File: src/rtl/fcpu_pkg.sv
// Shared CPU types: widths, the reservation-station entry, opcodes and the commit-stage classification.
package fcpu_pkg;

  localparam int RSV_ID_W   = 4;
  localparam int REG_ADDR_W = 5;
  localparam int DATA_W     = 32;
  localparam int INSTR_W    = 32;
  localparam int OPCODE_W   = 6;

  localparam logic [OPCODE_W-1:0] OP_NOP   = 6'd0;
  localparam logic [OPCODE_W-1:0] OP_ADD   = 6'd1;
  localparam logic [OPCODE_W-1:0] OP_SUB   = 6'd2;
  localparam logic [OPCODE_W-1:0] OP_ADDI  = 6'd3;
  localparam logic [OPCODE_W-1:0] OP_LOAD  = 6'd4;
  localparam logic [OPCODE_W-1:0] OP_STORE = 6'd5;
  localparam logic [OPCODE_W-1:0] OP_BEQ   = 6'd6;
  localparam logic [OPCODE_W-1:0] OP_JMP   = 6'd7;
  localparam logic [OPCODE_W-1:0] OP_HALT  = 6'd8;

  typedef struct packed {
    logic [RSV_ID_W-1:0]   station_id;
    logic                  valid;
    logic                  ready;
    logic [REG_ADDR_W-1:0] dst_reg;
    logic [OPCODE_W-1:0]   opcode;
    logic [DATA_W-1:0]     content;
  } station_t;

  typedef enum logic [1:0] {
    CC_REG,
    CC_STORE,
    CC_NONE,
    CC_HALT
  } commit_class_t;

  typedef enum logic [1:0] {
    RUN,
    STORE_WAIT,
    HALTED
  } commit_state_t;

  function automatic commit_class_t commit_class(input logic [OPCODE_W-1:0] opcode);
    commit_class_t cc;
    case (opcode)
      OP_ADD, OP_SUB, OP_ADDI, OP_LOAD: cc = CC_REG;
      OP_STORE:                         cc = CC_STORE;
      OP_HALT:                          cc = CC_HALT;
      default:                          cc = CC_NONE;
    endcase
    return cc;
  endfunction

endpackage

File: src/rtl/commit_unit.sv
// In-order commit stage: retires ROB head entries into register writes, store releases or halt.
// Optional FCPU_RETIRE_COUNT_EN adds a 32-bit retire counter port.
//
// state      | meaning
// RUN        | accepting one head entry per cycle
// STORE_WAIT | store release pending, waiting for store buffer ack
// HALTED     | halt retired, frozen until reset
module commit_unit
  import fcpu_pkg::*;
(
  input  logic                  clk,
  input  logic                  nrst,
  input  logic                  i_valid,
  input  station_t              i_commit_data,
  output logic                  i_ready,
  output logic                  reg_we,
  output logic [REG_ADDR_W-1:0] reg_addr,
  output logic [DATA_W-1:0]     reg_data,
  output logic [RSV_ID_W-1:0]   reg_rsv_id,
  output logic                  st_commit_valid,
  output logic [RSV_ID_W-1:0]   st_commit_id,
  input  logic                  st_commit_ready,
`ifdef FCPU_RETIRE_COUNT_EN
  output logic [31:0]           retire_count,
`endif
  output logic                  halted
);

  commit_state_t state;
  logic          accept;
  commit_class_t cls;
  logic          unused_fields;

  // Held low while nrst is asserted so the ROB never sees a handshake during reset.
  assign i_ready       = nrst && (state == RUN);
  assign accept        = i_valid && (state == RUN);
  assign cls           = commit_class(i_commit_data.opcode);
  assign unused_fields = ^{i_commit_data.valid, i_commit_data.ready};

  always_ff @(posedge clk) begin
    if (!nrst) begin
      state           <= RUN;
      reg_we          <= 1'b0;
      reg_addr        <= '0;
      reg_data        <= '0;
      reg_rsv_id      <= '0;
      st_commit_valid <= 1'b0;
      st_commit_id    <= '0;
      halted          <= 1'b0;
    end else begin
      reg_we <= 1'b0;
      case (state)
        RUN: begin
          if (accept) begin
            case (cls)
              CC_REG: begin
                // r0 is hardwired; the entry retires without a write.
                if (i_commit_data.dst_reg != '0) begin
                  reg_we     <= 1'b1;
                  reg_addr   <= i_commit_data.dst_reg;
                  reg_data   <= i_commit_data.content;
                  reg_rsv_id <= i_commit_data.station_id;
                end
              end
              CC_STORE: begin
                st_commit_valid <= 1'b1;
                st_commit_id    <= i_commit_data.station_id;
                state           <= STORE_WAIT;
              end
              CC_HALT: begin
                halted <= 1'b1;
                state  <= HALTED;
              end
              default: ;
            endcase
          end
        end
        STORE_WAIT: begin
          if (st_commit_ready) begin
            st_commit_valid <= 1'b0;
            state           <= RUN;
          end
        end
        HALTED: ;
        default: state <= RUN;
      endcase
    end
  end

`ifdef FCPU_RETIRE_COUNT_EN
  always_ff @(posedge clk) begin
    if (!nrst) retire_count <= '0;
    else if (accept) retire_count <= retire_count + 32'd1;
  end
`endif

endmodule

File: config.mk
export PLATFORM = asap7
export DESIGN_NAME = commit_unit
export DESIGN_NICKNAME = d
export VERILOG_FILES = /design/src/rtl/fcpu_pkg.sv /design/src/rtl/commit_unit.sv
export SDC_FILE = /design/constraint.sdc
export NUM_CORES = 1
export LEC_CHECK = 0
export BUFFER_PORTS_ARGS = -buffer_cell BUFx2_ASAP7_75t_R
export CORE_ASPECT_RATIO = 1.2
export CORE_MARGIN = 1.5
export CORE_UTILIZATION = 45
export CORNER = BC
export DETAILED_ROUTE_END_ITERATION = 6
export GPL_ROUTABILITY_DRIVEN = 0
export PLACE_DENSITY = 0.76
export SETUP_SLACK_MARGIN = 2.0
export SLEW_MARGIN = 20
export SYNTH_ARGS = -nofsm -noshare
export SYNTH_HDL_FRONTEND = slang
export SYNTH_SLANG_ARGS = --single-unit
export TNS_END_PERCENT = 1
File: constraint.sdc
# times in ps, capacitances in fF
create_clock -name clk -period 370 [get_ports clk]
set_input_delay 111 -clock clk [delete_from_list [all_inputs] [get_ports clk]]
set_output_delay 111 -clock clk [all_outputs]
set_load 0.5 [all_outputs]
== Word-level counts from Yosys, hierarchy flattened ==
Index checks and enable logic that the tools add are counted.

* Reductions and logical operators: 13
* Bitwise gates (word level): 1
* Equal/unequal tests: 14
* Muxes and demuxes: 10

{| class="wikitable"
|+ Operators by type and width
! kind !! number
|-
| AND reduction 4 bit || 4
|-
| == test 6 x 2 -> 1 bit (second input constant) || 2
|-
| == test 6 x 3 -> 1 bit (second input constant) || 2
|-
| one-hot mux 2 bit (3 select lines) || 2
|-
| == test 6 x 1 -> 1 bit (second input constant) || 1
|-
| == test 6 x 4 -> 1 bit (second input constant) || 1
|-
| AND reduction 3 bit || 2
|-
| nonzero test 5 bit || 1
|-
| == test 2 x 1 -> 1 bit (second input constant) || 2
|-
| == test 2 bit (second input constant) || 2
|-
| zero test 2 bit || 2
|-
| 2-to-1 mux 1 bit || 4
|-
| 2-to-1 mux 2 bit || 2
|-
| inequality test 2 bit (second input constant) || 2
|-
| one-hot mux 2 bit (2 select lines) || 1
|-
| OR reduction 4 bit || 1
|-
| inequality test 3 x 1 -> 1 bit (second input constant) || 1
|-
| logical AND 1 bit || 2
|-
| inequality test 2 x 1 -> 1 bit (second input constant) || 1
|-
| one-hot mux 1 bit (2 select lines) || 1
|-
| nonzero test 2 bit || 1
|-
| inverter 1 bit || 1
|}

* Output and inout bits: 49
* Logic and storage cells: 46
* Flip-flop bits (word level): 50
* Bits of input ports: 53

== Longest topological paths before layout ==
Gate-level depths: netlist of run 1.

* Depth in word-level cells: 7
* Depth in mapped cells: 6
* Mapped depth without buffers: 4

== Least setup slack after synthesis of run 1 ==
OpenSTA, ideal clock, no wires.

* Path type: input to output
* From: input nrst
* To: output i_ready
* Setup slack: 113.1 ps
* Cell stages on the path: 2
* Data required time: 259.0 ps
* Arrival time: 145.9 ps
* Path buffers: 1
* Path through: BUFx2 -> AND3x1

* Cells in the longest elaborated chain, start to end: 1

{| class="wikitable"
|+ Ends and longest elaborated chain
! item !! RTL line !! source
|-
| start: declaration || commit_unit.sv:12 || <nowiki>input logic nrst,</nowiki>
|-
| logical AND 1 bit || commit_unit.sv:35 || <nowiki>assign i_ready = nrst && (state == RUN);</nowiki>
|-
| end: declaration || commit_unit.sv:15 || <nowiki>output logic i_ready,</nowiki>
|}

No other way between the ends.

== Worst setup path in the final report of run 1 ==
Ends and elaborated chain as after synthesis.

==> summary.txt, run 1 <==
Status
  – Status: completed

Finish
  – Final core occ: about 60%
  – Nets@finish: around 380
  – Diodes inserted: 0
  – Share of cells above drive strength 1: 48.8%
  – Final Cell Area: a little under 40 um2
  – Layout area overhead: 28.7%

Setup path
  – CP max stage cell: AND3x1
  – Reg2Reg Setup Slack: between 100 and 150 ps
  – Worst Path Required: roughly 260 ps
  – CP delay by family, top: buffers and inverters
  – R2R cell count: 5
  – Critical Path Stages: 3
  – Most frequent CP cell: BUFx2
  – Critical-path maximum fanout: 2
  – CP Buf/Inv Count: 2
  – Arr. time, crit path: approximately 160 ps
  – Setup crit start kind: input port
  – Slowest Stage Delay on Critical Path: approximately 19 ps
  – Crit-path cells: BUFx2, AND3x1, BUFx2
  – Worst Setup Path Type: input port to output port
  – Critical path capture point type: output port

Global route
  – Pin count of the biggest net entering global routing: slightly above 50
  – Remaining Overflow, GRT: 0
  – First-pass GRT wire length: 1180 um
  – Total GRT Usage: 7.19%
  – Vias in the first global route: approximately 2400

Timing
  – Fmax: between 3000 and 4000 MHz
  – WHS: roughly 42 ps
  – Fin crit share: between 70 and 80%
  – Final hold violations: 0
  – Max Slew Vio Count: 0
  – RSZ-0062 raised after global routing: false
  – Final setup viols: 0
  – Slew HR: roughly 75%
  – Post-layout minimum cycle time: roughly 270 ps
  – Clock Skews: between 3 and 4 ps
  – Setup TNS: 0 ps
  – Worst slew pin tran: around 81 ps

Synthesis
  – Synth Area per Inst: about 0.13 um2
  – Distinct cells, synth: 22
  – #FFs+latches synth: 50
  – Sequential-to-total area share from yosys stat: between 40% and 50%
  – Synth Instances: ~240
  – Syn_nets: approximately 290
  – Mapped Area: slightly above 30 um2
  – Warnings, synthesis: 1

Worst hold path
  – Hold WC Path Type: flop to flop
  – Hold path depth: 1

Floorplan
  – Core Footprint: roughly 67 um2
  – Die W: about 11 um
  – Site Rows: 33
  – Die area: 127 um2
  – # IOs: a little over 100
  – Chip height: approximately 12 um
  – Initial Util: between 40% and 50%

Drt
  – DRC Markers: 0
  – Post-detailed-routing wire length: roughly 740 um
  – Final ANT Viol Nets: 0
  – Initial drt markers: 64
  – Via count: ~2400
  – Pre-antenna DRT Iters: 2
  – Routed wire per std cell: between 1.5 and 2 um
  – Drt via density: 6.13

Pwr
  – Pint: around 280 uW
  – Clock power share: between 30% and 40%
  – Sw frac: 23.1%
  – PD cells: between 9000 and 10000 mW/mm2
  – Static Leak: 0.0261 uW
  – Gate power share: between 10% and 20%
  – Flop pwr share: between 50% and 60%
  – Net switching power: 84.1 uW
  – Max VDD drop: between 2 and 2.5 mV

Clock network
  – Postcts setup bufs: 0
  – Resized cells post-CTS: 0
  – Clk buf depth: 2
  – Sink Count: 50
  – CTS tree: done
  – CTS buffer count: 5
  – Root Buffer: BUFx2
  – Worst skew pair latency: 41 ps
  – # hold bufs at CTS: 0
  – H-Tree Depth: 2
  – Reg clk slew, reported paths: around 32 ps

Place
  – DP Area: about 39 um2
  – HPWL Detailed: roughly 540 um
  – Port buffer count: 99

Run
  – Max cap viols: 0
==> routing by layer <==
| layer | vias up | wire length (um) | track usage [%] | part of all wire [%] |
|---|---|---|---|---|
| M7 | - | 0 | 0 | 0 |
| M6 | 0 | 0 | 0 | 0 |
| M5 | 0 | 56 | 3.70 | 7.6 |
| M4 | 56 | 73 | 2.87 | 9.9 |
| M3 | 162 | 332 | 13.9 | 45 |
| M2 | 1233 | 275 | 14.7 | 37 |
| M1 | 987 | - | - | - |
==> cells in the final DEF (no fill, tap or decap), drive strengths merged, types with 3 or more instances in the layout <==
cell type / count
AND3: 5
OR3: 3
OA211: 44
AO21: 42
INV: 53
BUF: 113
NAND2: 7
DFFHQN: 50
==> registers in the layout (all words and copies together), names as in the netlist <==
register	count
reg_data	32
reg_addr	5
reg_rsv_id	4
st_commit_id	4
state	2
halted	1
reg_we	1
st_commit_valid	1
==> cell usage after synthesis, drive strengths merged <==
cell,count,area share (%)
AO32,1,0.38
AND4,1,0.33
NAND3,1,0.52
INV,53,7.6
NOR2,2,0.57
BUF,20,5.4
NAND2,7,2.2
AND3,5,1.4
OA211,44,17
AOI211,2,1.1
AND2,2,0.57
OR3,3,0.86
AND5,1,0.95
OAI21,1,0.38
OR4,2,0.67
OR5,1,0.38
AO21,42,12
OA21,1,0.33
DFFHQN,50,48
==> path summary, 6_finish.rpt <==
kind                                 startpoint              end
worst max-delay path                       nrst          i_ready
worst min-delay path            st_commit_valid  st_commit_valid
worst max register to register         state[0]     reg_data[21]
worst min register to register  st_commit_valid  st_commit_valid
==> power by group through the flow <==
stage	Combinational (uW)	Clock [uW]	Sequential, uW
floorplan	23.0	0	218
global placement	42.3	0	219
detailed placement	42.6	0	219
CTS	42.9	113	211
global route	44.9	119	211
finish	42.6	111	211
==> cell type report <==
class | instances | area [um2]
Tap cell | 66 | 1.92
Fill cell | 391 | 27.4
Timing Repair Buffer | 105 | 7.74
Clock buffer | 8 | 0.787
Sequential cell | 50 | 14.6
Inverter | 53 | 2.32
Multi-Input combinational cell | 116 | 12.1
==> logic make-up after synthesis <==
kind of cell	Yosys count	share of synthesized area [%]
buffers and inverters	73	12.9
and+or+nand+nor	25	8.47
DFF	50	47.6
AOI/OAI and AO/OA	91	31.0
==> metrics by stage <==
step                      setup WS (ps)  power (uW)  cells
final                               103         365    398
after global routing                102         374    398
after CTS                           103         366    398
after detailed placement           74.5         261    390
after global placement             74.0         261    390
after floorplan                     113         241    239
No activity file was read; power rests on OpenSTA's default activity.
==> inputs of run 2 (changes only) <==
clock period = 260 ps   (was 370 ps; I/O delays follow)
==> run 2 against run 1 <==
Total power increased by 43%. Critical path depth is 1 lower. Global-route usage fell by 0.24 points. Via count up 0.66%. Register-to-register slack lost 87 ps. Die area unchanged. Sequential share of layout area grew 0.11 points. Flip-flop and latch count unchanged. Critical endpoint unchanged.
==> summary.txt, run 2 (synthesis results as in run 1) <==
Finish
  – Commonest non-fill, non-tap cell in the layout: BUFx2
  – Biggest regs: reg_data (32), reg_addr (5)
  – Final core occ: approximately three fifths
  – Register bank with the most flops: reg_data
  – Fin cells: just under 400
  – Final Cell Area: between 30 and 40 um2
  – Most frequent cells in the layout: 105 x BUFx2, 53 x INVx1, 50 x DFFHQNx1, 44 x OA211x2, 42 x AO21x1
  – Diodes inserted: 0
  – Share of cells above drive strength 1: a little under 50%
  – Layout area overhead: 28.4%
  – Nets@finish: around 380
  – Max FFs per register: 32

Drt
  – Final ANT Viol Nets: 0
  – Post-detailed-routing wire length: ~730 um
  – Drt via density: approximately 6.2
  – Initial drt markers: 50
  – Pre-antenna DRT Iters: 3
  – Via count: between 2000 and 2500
  – DRC Markers: 0
  – Routed wire per std cell: around 1.8 um

Pwr
  – Sw frac: a little under a quarter
  – PD cells: about 13000 mW/mm2
  – Net switching power: between 100 and 150 uW
  – Pint: about 400 uW
  – Max VDD drop: roughly 3.1 mV
  – Clock power share: a little under a third
  – Flop pwr share: between 50 and 60%
  – Gate power share: between 10 and 15%
  – Static Leak: ~0.026 uW

Floorplan
  – Initial Util: a little under half
  – Site Rows: 33
  – Die area: 127 um2
  – Chip height: around 12 um
  – # IOs: a little over 100
  – Core Footprint: about 67 um2
  – Die W: 10.5 um

Global route
  – Vias in the first global route: between 2000 and 2500
  – Pin count of the biggest net entering global routing: 51
  – Remaining Overflow, GRT: 0
  – Total GRT Usage: 6.95%
  – First-pass GRT wire length: 1160 um

Setup path
  – Arr. time, crit path: between 100 and 150 ps
  – Crit-path cells: AND3x1, BUFx2
  – Critical path capture point type: output port
  – Worst Path Required: about 180 ps
  – CP max stage cell: DFFHQNx1
  – Critical-path maximum fanout: 7
  – Slowest Stage Delay on Critical Path: slightly below 60 ps
  – CP Buf/Inv Count: 1
  – Setup crit start kind: flop
  – Worst Setup Path Type: flop to output port
  – Crit path from: state[0]
  – RR Startpoint: state[0]
  – CP delay by family, top: flip-flops

Timing
  – Fin crit share: between 80 and 90%
  – Final setup viols: 0
  – Fmax: 4620 MHz
  – Worst slew pin tran: 113 ps
  – Clock Skews: 2.77 ps
  – Setup TNS: 0 ps
  – Post-layout minimum cycle time: between 200 and 250 ps
  – RSZ-0062 raised after global routing: false
  – Final hold violations: 0
  – WHS: between 40 and 50 ps
  – Slew HR: approximately 65%
  – Max Slew Vio Count: 0

Clock network
  – Sink Count: 50
  – Root Buffer: BUFx2
  – CTS buffer count: 5
  – H-Tree Depth: 2
  – Worst skew pair latency: a little over 40 ps
  – Resized cells post-CTS: 0
  – Reg clk slew, reported paths: 34 ps
  – CTS tree: done
  – Clk buf depth: 2
  – # hold bufs at CTS: 0
  – Postcts setup bufs: 0

Worst hold path
  – Hold WC Path Type: flop to flop
  – Min-delay src: st_commit_valid

Place
  – Placed cell count: between 300 and 400
  – HPWL Detailed: a little over 500 um
  – DP Area: a little under 40 um2
  – Port buffer count: around 100

Run
  – Max cap viols: 0

Status
  – Status: completed
## run 2: per-stage QoR
step	power [uW]	worst slack (ps)
2_1_floorplan	344	56.4
3_3_place_gp	371	17.9
3_5_place_dp	371	17.0
4_1_cts	522	42.5
5_1_grt	534	37.1
6_report	520	43.8
## run 2: worst paths after layout
| check | end | slack [ps] | cells past startpoint |
|---|---|---|---|
| hold / removal | st_commit_valid | 43 | 1 |
| setup reg to reg | reg_data[14] | 52 | 4 |
| setup / recovery | i_ready | 44 | 2 |
| hold reg to reg | st_commit_valid | 43 | 1 |
## run 2: layout make-up
type | instances | area [um2]
inverter | 53 | 2.32
timing repair buffer | 103 | 7.63
fill | 402 | 27.6
clock buffer | 8 | 0.787
sequential | 50 | 14.6
tap | 66 | 1.92
multi-input combinational | 116 | 12.1
## run 2: routing by layer
metal	wire length, um	vias to the layer above	track usage [%]
M6	0	0	0
M5	63	0	4.15
M1	-	983	-
M3	313	157	12.4
M4	70	56	2.90
M2	280	1258	14.9
M7	0	-	0
## run 2: worst reg2reg max path, stage delays in order, from the launching register on
cell	delay [ps]
DFFHQNx1	59
AND3x1	28
AND5x2	33
NAND2x2	34
OA211x2	53
## run 2: power by group through the flow
stage	logic [uW]	registers, uW	clock network, uW
global placement	59.8	311	0
global route	63.4	300	170
floorplan	32.7	311	0
detailed placement	60.3	311	0
CTS	60.6	300	162
finish	60.2	300	160
==> inputs of run 3 (changes only) <==
CORE_UTILIZATION = 44   (was 45)
PLACE_DENSITY = 0.77   (was 0.76)
clock period = 180 ps   (was 260 ps; I/O delays follow)
==> run 3 against run 2 <==
The run now ends with setup timing unresolved. Non-clock buffer count grew 15. First-iteration DRC count up 32%. Cell count is 3.8% higher. Setup slack worse by 51 ps. Combinational power rose by 55%. Clock skew rose by 1.1 ps. Largest cell class unchanged. Hold slack lost 18 ps.
==> summary.txt, run 3 (synthesis results as in run 1) <==
Place
  – Port buffer count: 99
  – Pre-CTS setup slack: -17.0 ps
  – HPWL Detailed: 563 um

Global route
  – Total GRT Usage: slightly below 7%
  – First-pass GRT wire length: about 1200 um
  – Remaining Overflow, GRT: 0
  – Pin count of the biggest net entering global routing: 51
  – Vias in the first global route: approximately 2500

Drt
  – Post-detailed-routing wire length: slightly above 700 um
  – Pre-antenna DRT Iters: 2
  – Via count: about 2500
  – Routed wire per std cell: 1.76 um
  – M3 WL: 333 um
  – M2 wire length: 260 um
  – Max layer used: M5
  – Drt via density: around 6.1
  – Initial drt markers: 66
  – M4 wire length: 68 um
  – Final ANT Viol Nets: 0
  – DRC Markers: 0

Floorplan
  – Die area: 129 um2
  – Core Footprint: roughly 67 um2
  – Site Rows: 33
  – Initial Util: approximately 45%
  – Die W: roughly 11 um
  – # IOs: slightly above 100
  – Chip height: 12.1 um

Finish
  – Most frequent cells in the layout: 103 x BUFx2, 53 x INVx1, 49 x DFFHQNx1, 44 x OA211x2, 42 x AO21x1
  – Layout area overhead: 33.8%
  – Final core occ: 60.8%
  – Biggest regs: reg_data (32), reg_addr (5)
  – Share of cells above drive strength 1: between 50% and 60%
  – Commonest non-fill, non-tap cell in the layout: BUFx2
  – FF+latch area: roughly 15 um2
  – Fill count: 400
  – Multi-input logic area: ~12 um2
  – Diodes inserted: 0
  – Nets@finish: 397
  – Register bank with the most flops: reg_data
  – Max FFs per register: 32

Pwr
  – Max VDD drop: a little under 4 mV
  – PD cells: ~18000 mW/mm2
  – Static Leak: 0.0286 uW

Clock network
  – CTS buffer count: 5
  – Worst skew pair latency: between 40 and 50 ps
  – # hold bufs at CTS: 0
  – Clk buf depth: 2
  – Reg clk slew, reported paths: roughly 34 ps
  – CTS tree: done
  – Root Buffer: BUFx2
  – H-Tree Depth: 2
  – Sink Count: 50

Setup path
  – Worst Path Required: 126 ps
  – Arr. time, crit path: around 130 ps
  – Critical path capture point type: output port
  – Critical-path maximum fanout: 2
  – Setup crit start kind: flop
  – Reg2Reg Setup Slack: 9 ps
  – Worst Setup Path Type: flop to output port

Timing
  – Final WS setup: -7.16 ps
  – Worst slew pin tran: roughly 70 ps
  – Fin crit share: 104%
  – Max Slew Vio Count: 0
  – Clock Skews: between 3 and 4 ps
  – Slew HR: roughly 78%
  – Final setup viols: 1
  – Post-layout minimum cycle time: between 150 and 200 ps
  – Final hold violations: 0
  – RSZ-0062 raised after global routing: true
  – Fmax: 5340 MHz

Status
  – Status: complete, but fails checks
  – Failing checks: setup timing

Run
  – Max cap viols: 0

Worst hold path
  – Hold WC Path Type: input port to flop
-- run 3: cell count changes in the layout (fill, tap and decap cells not counted) --
| cell | delta |
|---|---|
| DFFHQNx2 | +1 |
| INVx5 | +1 |
| BUFx3 | +9 |
| BUFx4f | +1 |
| BUFx6f | +7 |
| BUFx12 | -1 |
| BUFx2 | -2 |
| DFFHQNx1 | -1 |
-- run 3: worst paths after layout --
| kind | start | end | cells after the start |
|---|---|---|---|
| setup / recovery | state[1] | i_ready | 3 |
| hold / removal | i_commit_data[39] | reg_addr[1] | 2 |
| setup reg to reg | state[1] | reg_data[30] | 5 |
| hold reg to reg | st_commit_valid | st_commit_valid | 1 |
-- run 3: layer usage --
metal	GRT usage, %	vias up
M1	-	1013
M2	13.6	1269
M3	13.2	177
M4	2.65	64
M5	3.93	0
M6	0	0
M7	0	-
-- run 3: area by class of cell --
class                      instances  share of cell area, %
clock buffer                       7                   1.46
clock inverter                     1                  0.249
tap                               66                   4.70
multi-input combinational        116                   29.5
inverter                          53                   5.66
timing repair buffer             118                   22.8
sequential                        50                   35.6
-- run 3: power by group --
group	switching, uW	internal [uW]	total, uW
Combinational	38.1	55.1	93.2
Sequential	2.74	430	433
Clock	138	69.9	208
-- run 3: metrics by stage --
stage / hold WS (ps) / setup TNS, ps / power, uW / instance area, um2 / cells
after floorplan: 39.0 / 0 / 497 / 30.7 / 239
after global placement: 41.3 / -588 / 542 / 40.0 / 401
after detailed placement: 41.0 / -609 / 542 / 40.0 / 401
after CTS: 24.3 / -7.12 / 737 / 41.0 / 411
after global routing: 22.5 / -11.8 / 755 / 41.0 / 411
final: 24.8 / -7.16 / 735 / 41.0 / 411
-- run 3: timing repair --
action,in CTS,in global routing
setup buffers,2,0
cloned,0,0
endpoints found under the setup margin,1,1
gates resized for setup,3,0
pin swaps,0,0
-- run 3: critical path: stages, from the launching register on --
cell and delay (ps):
DFFHQNx2 48, BUFx6f 14, AND3x1 17, BUFx3 12
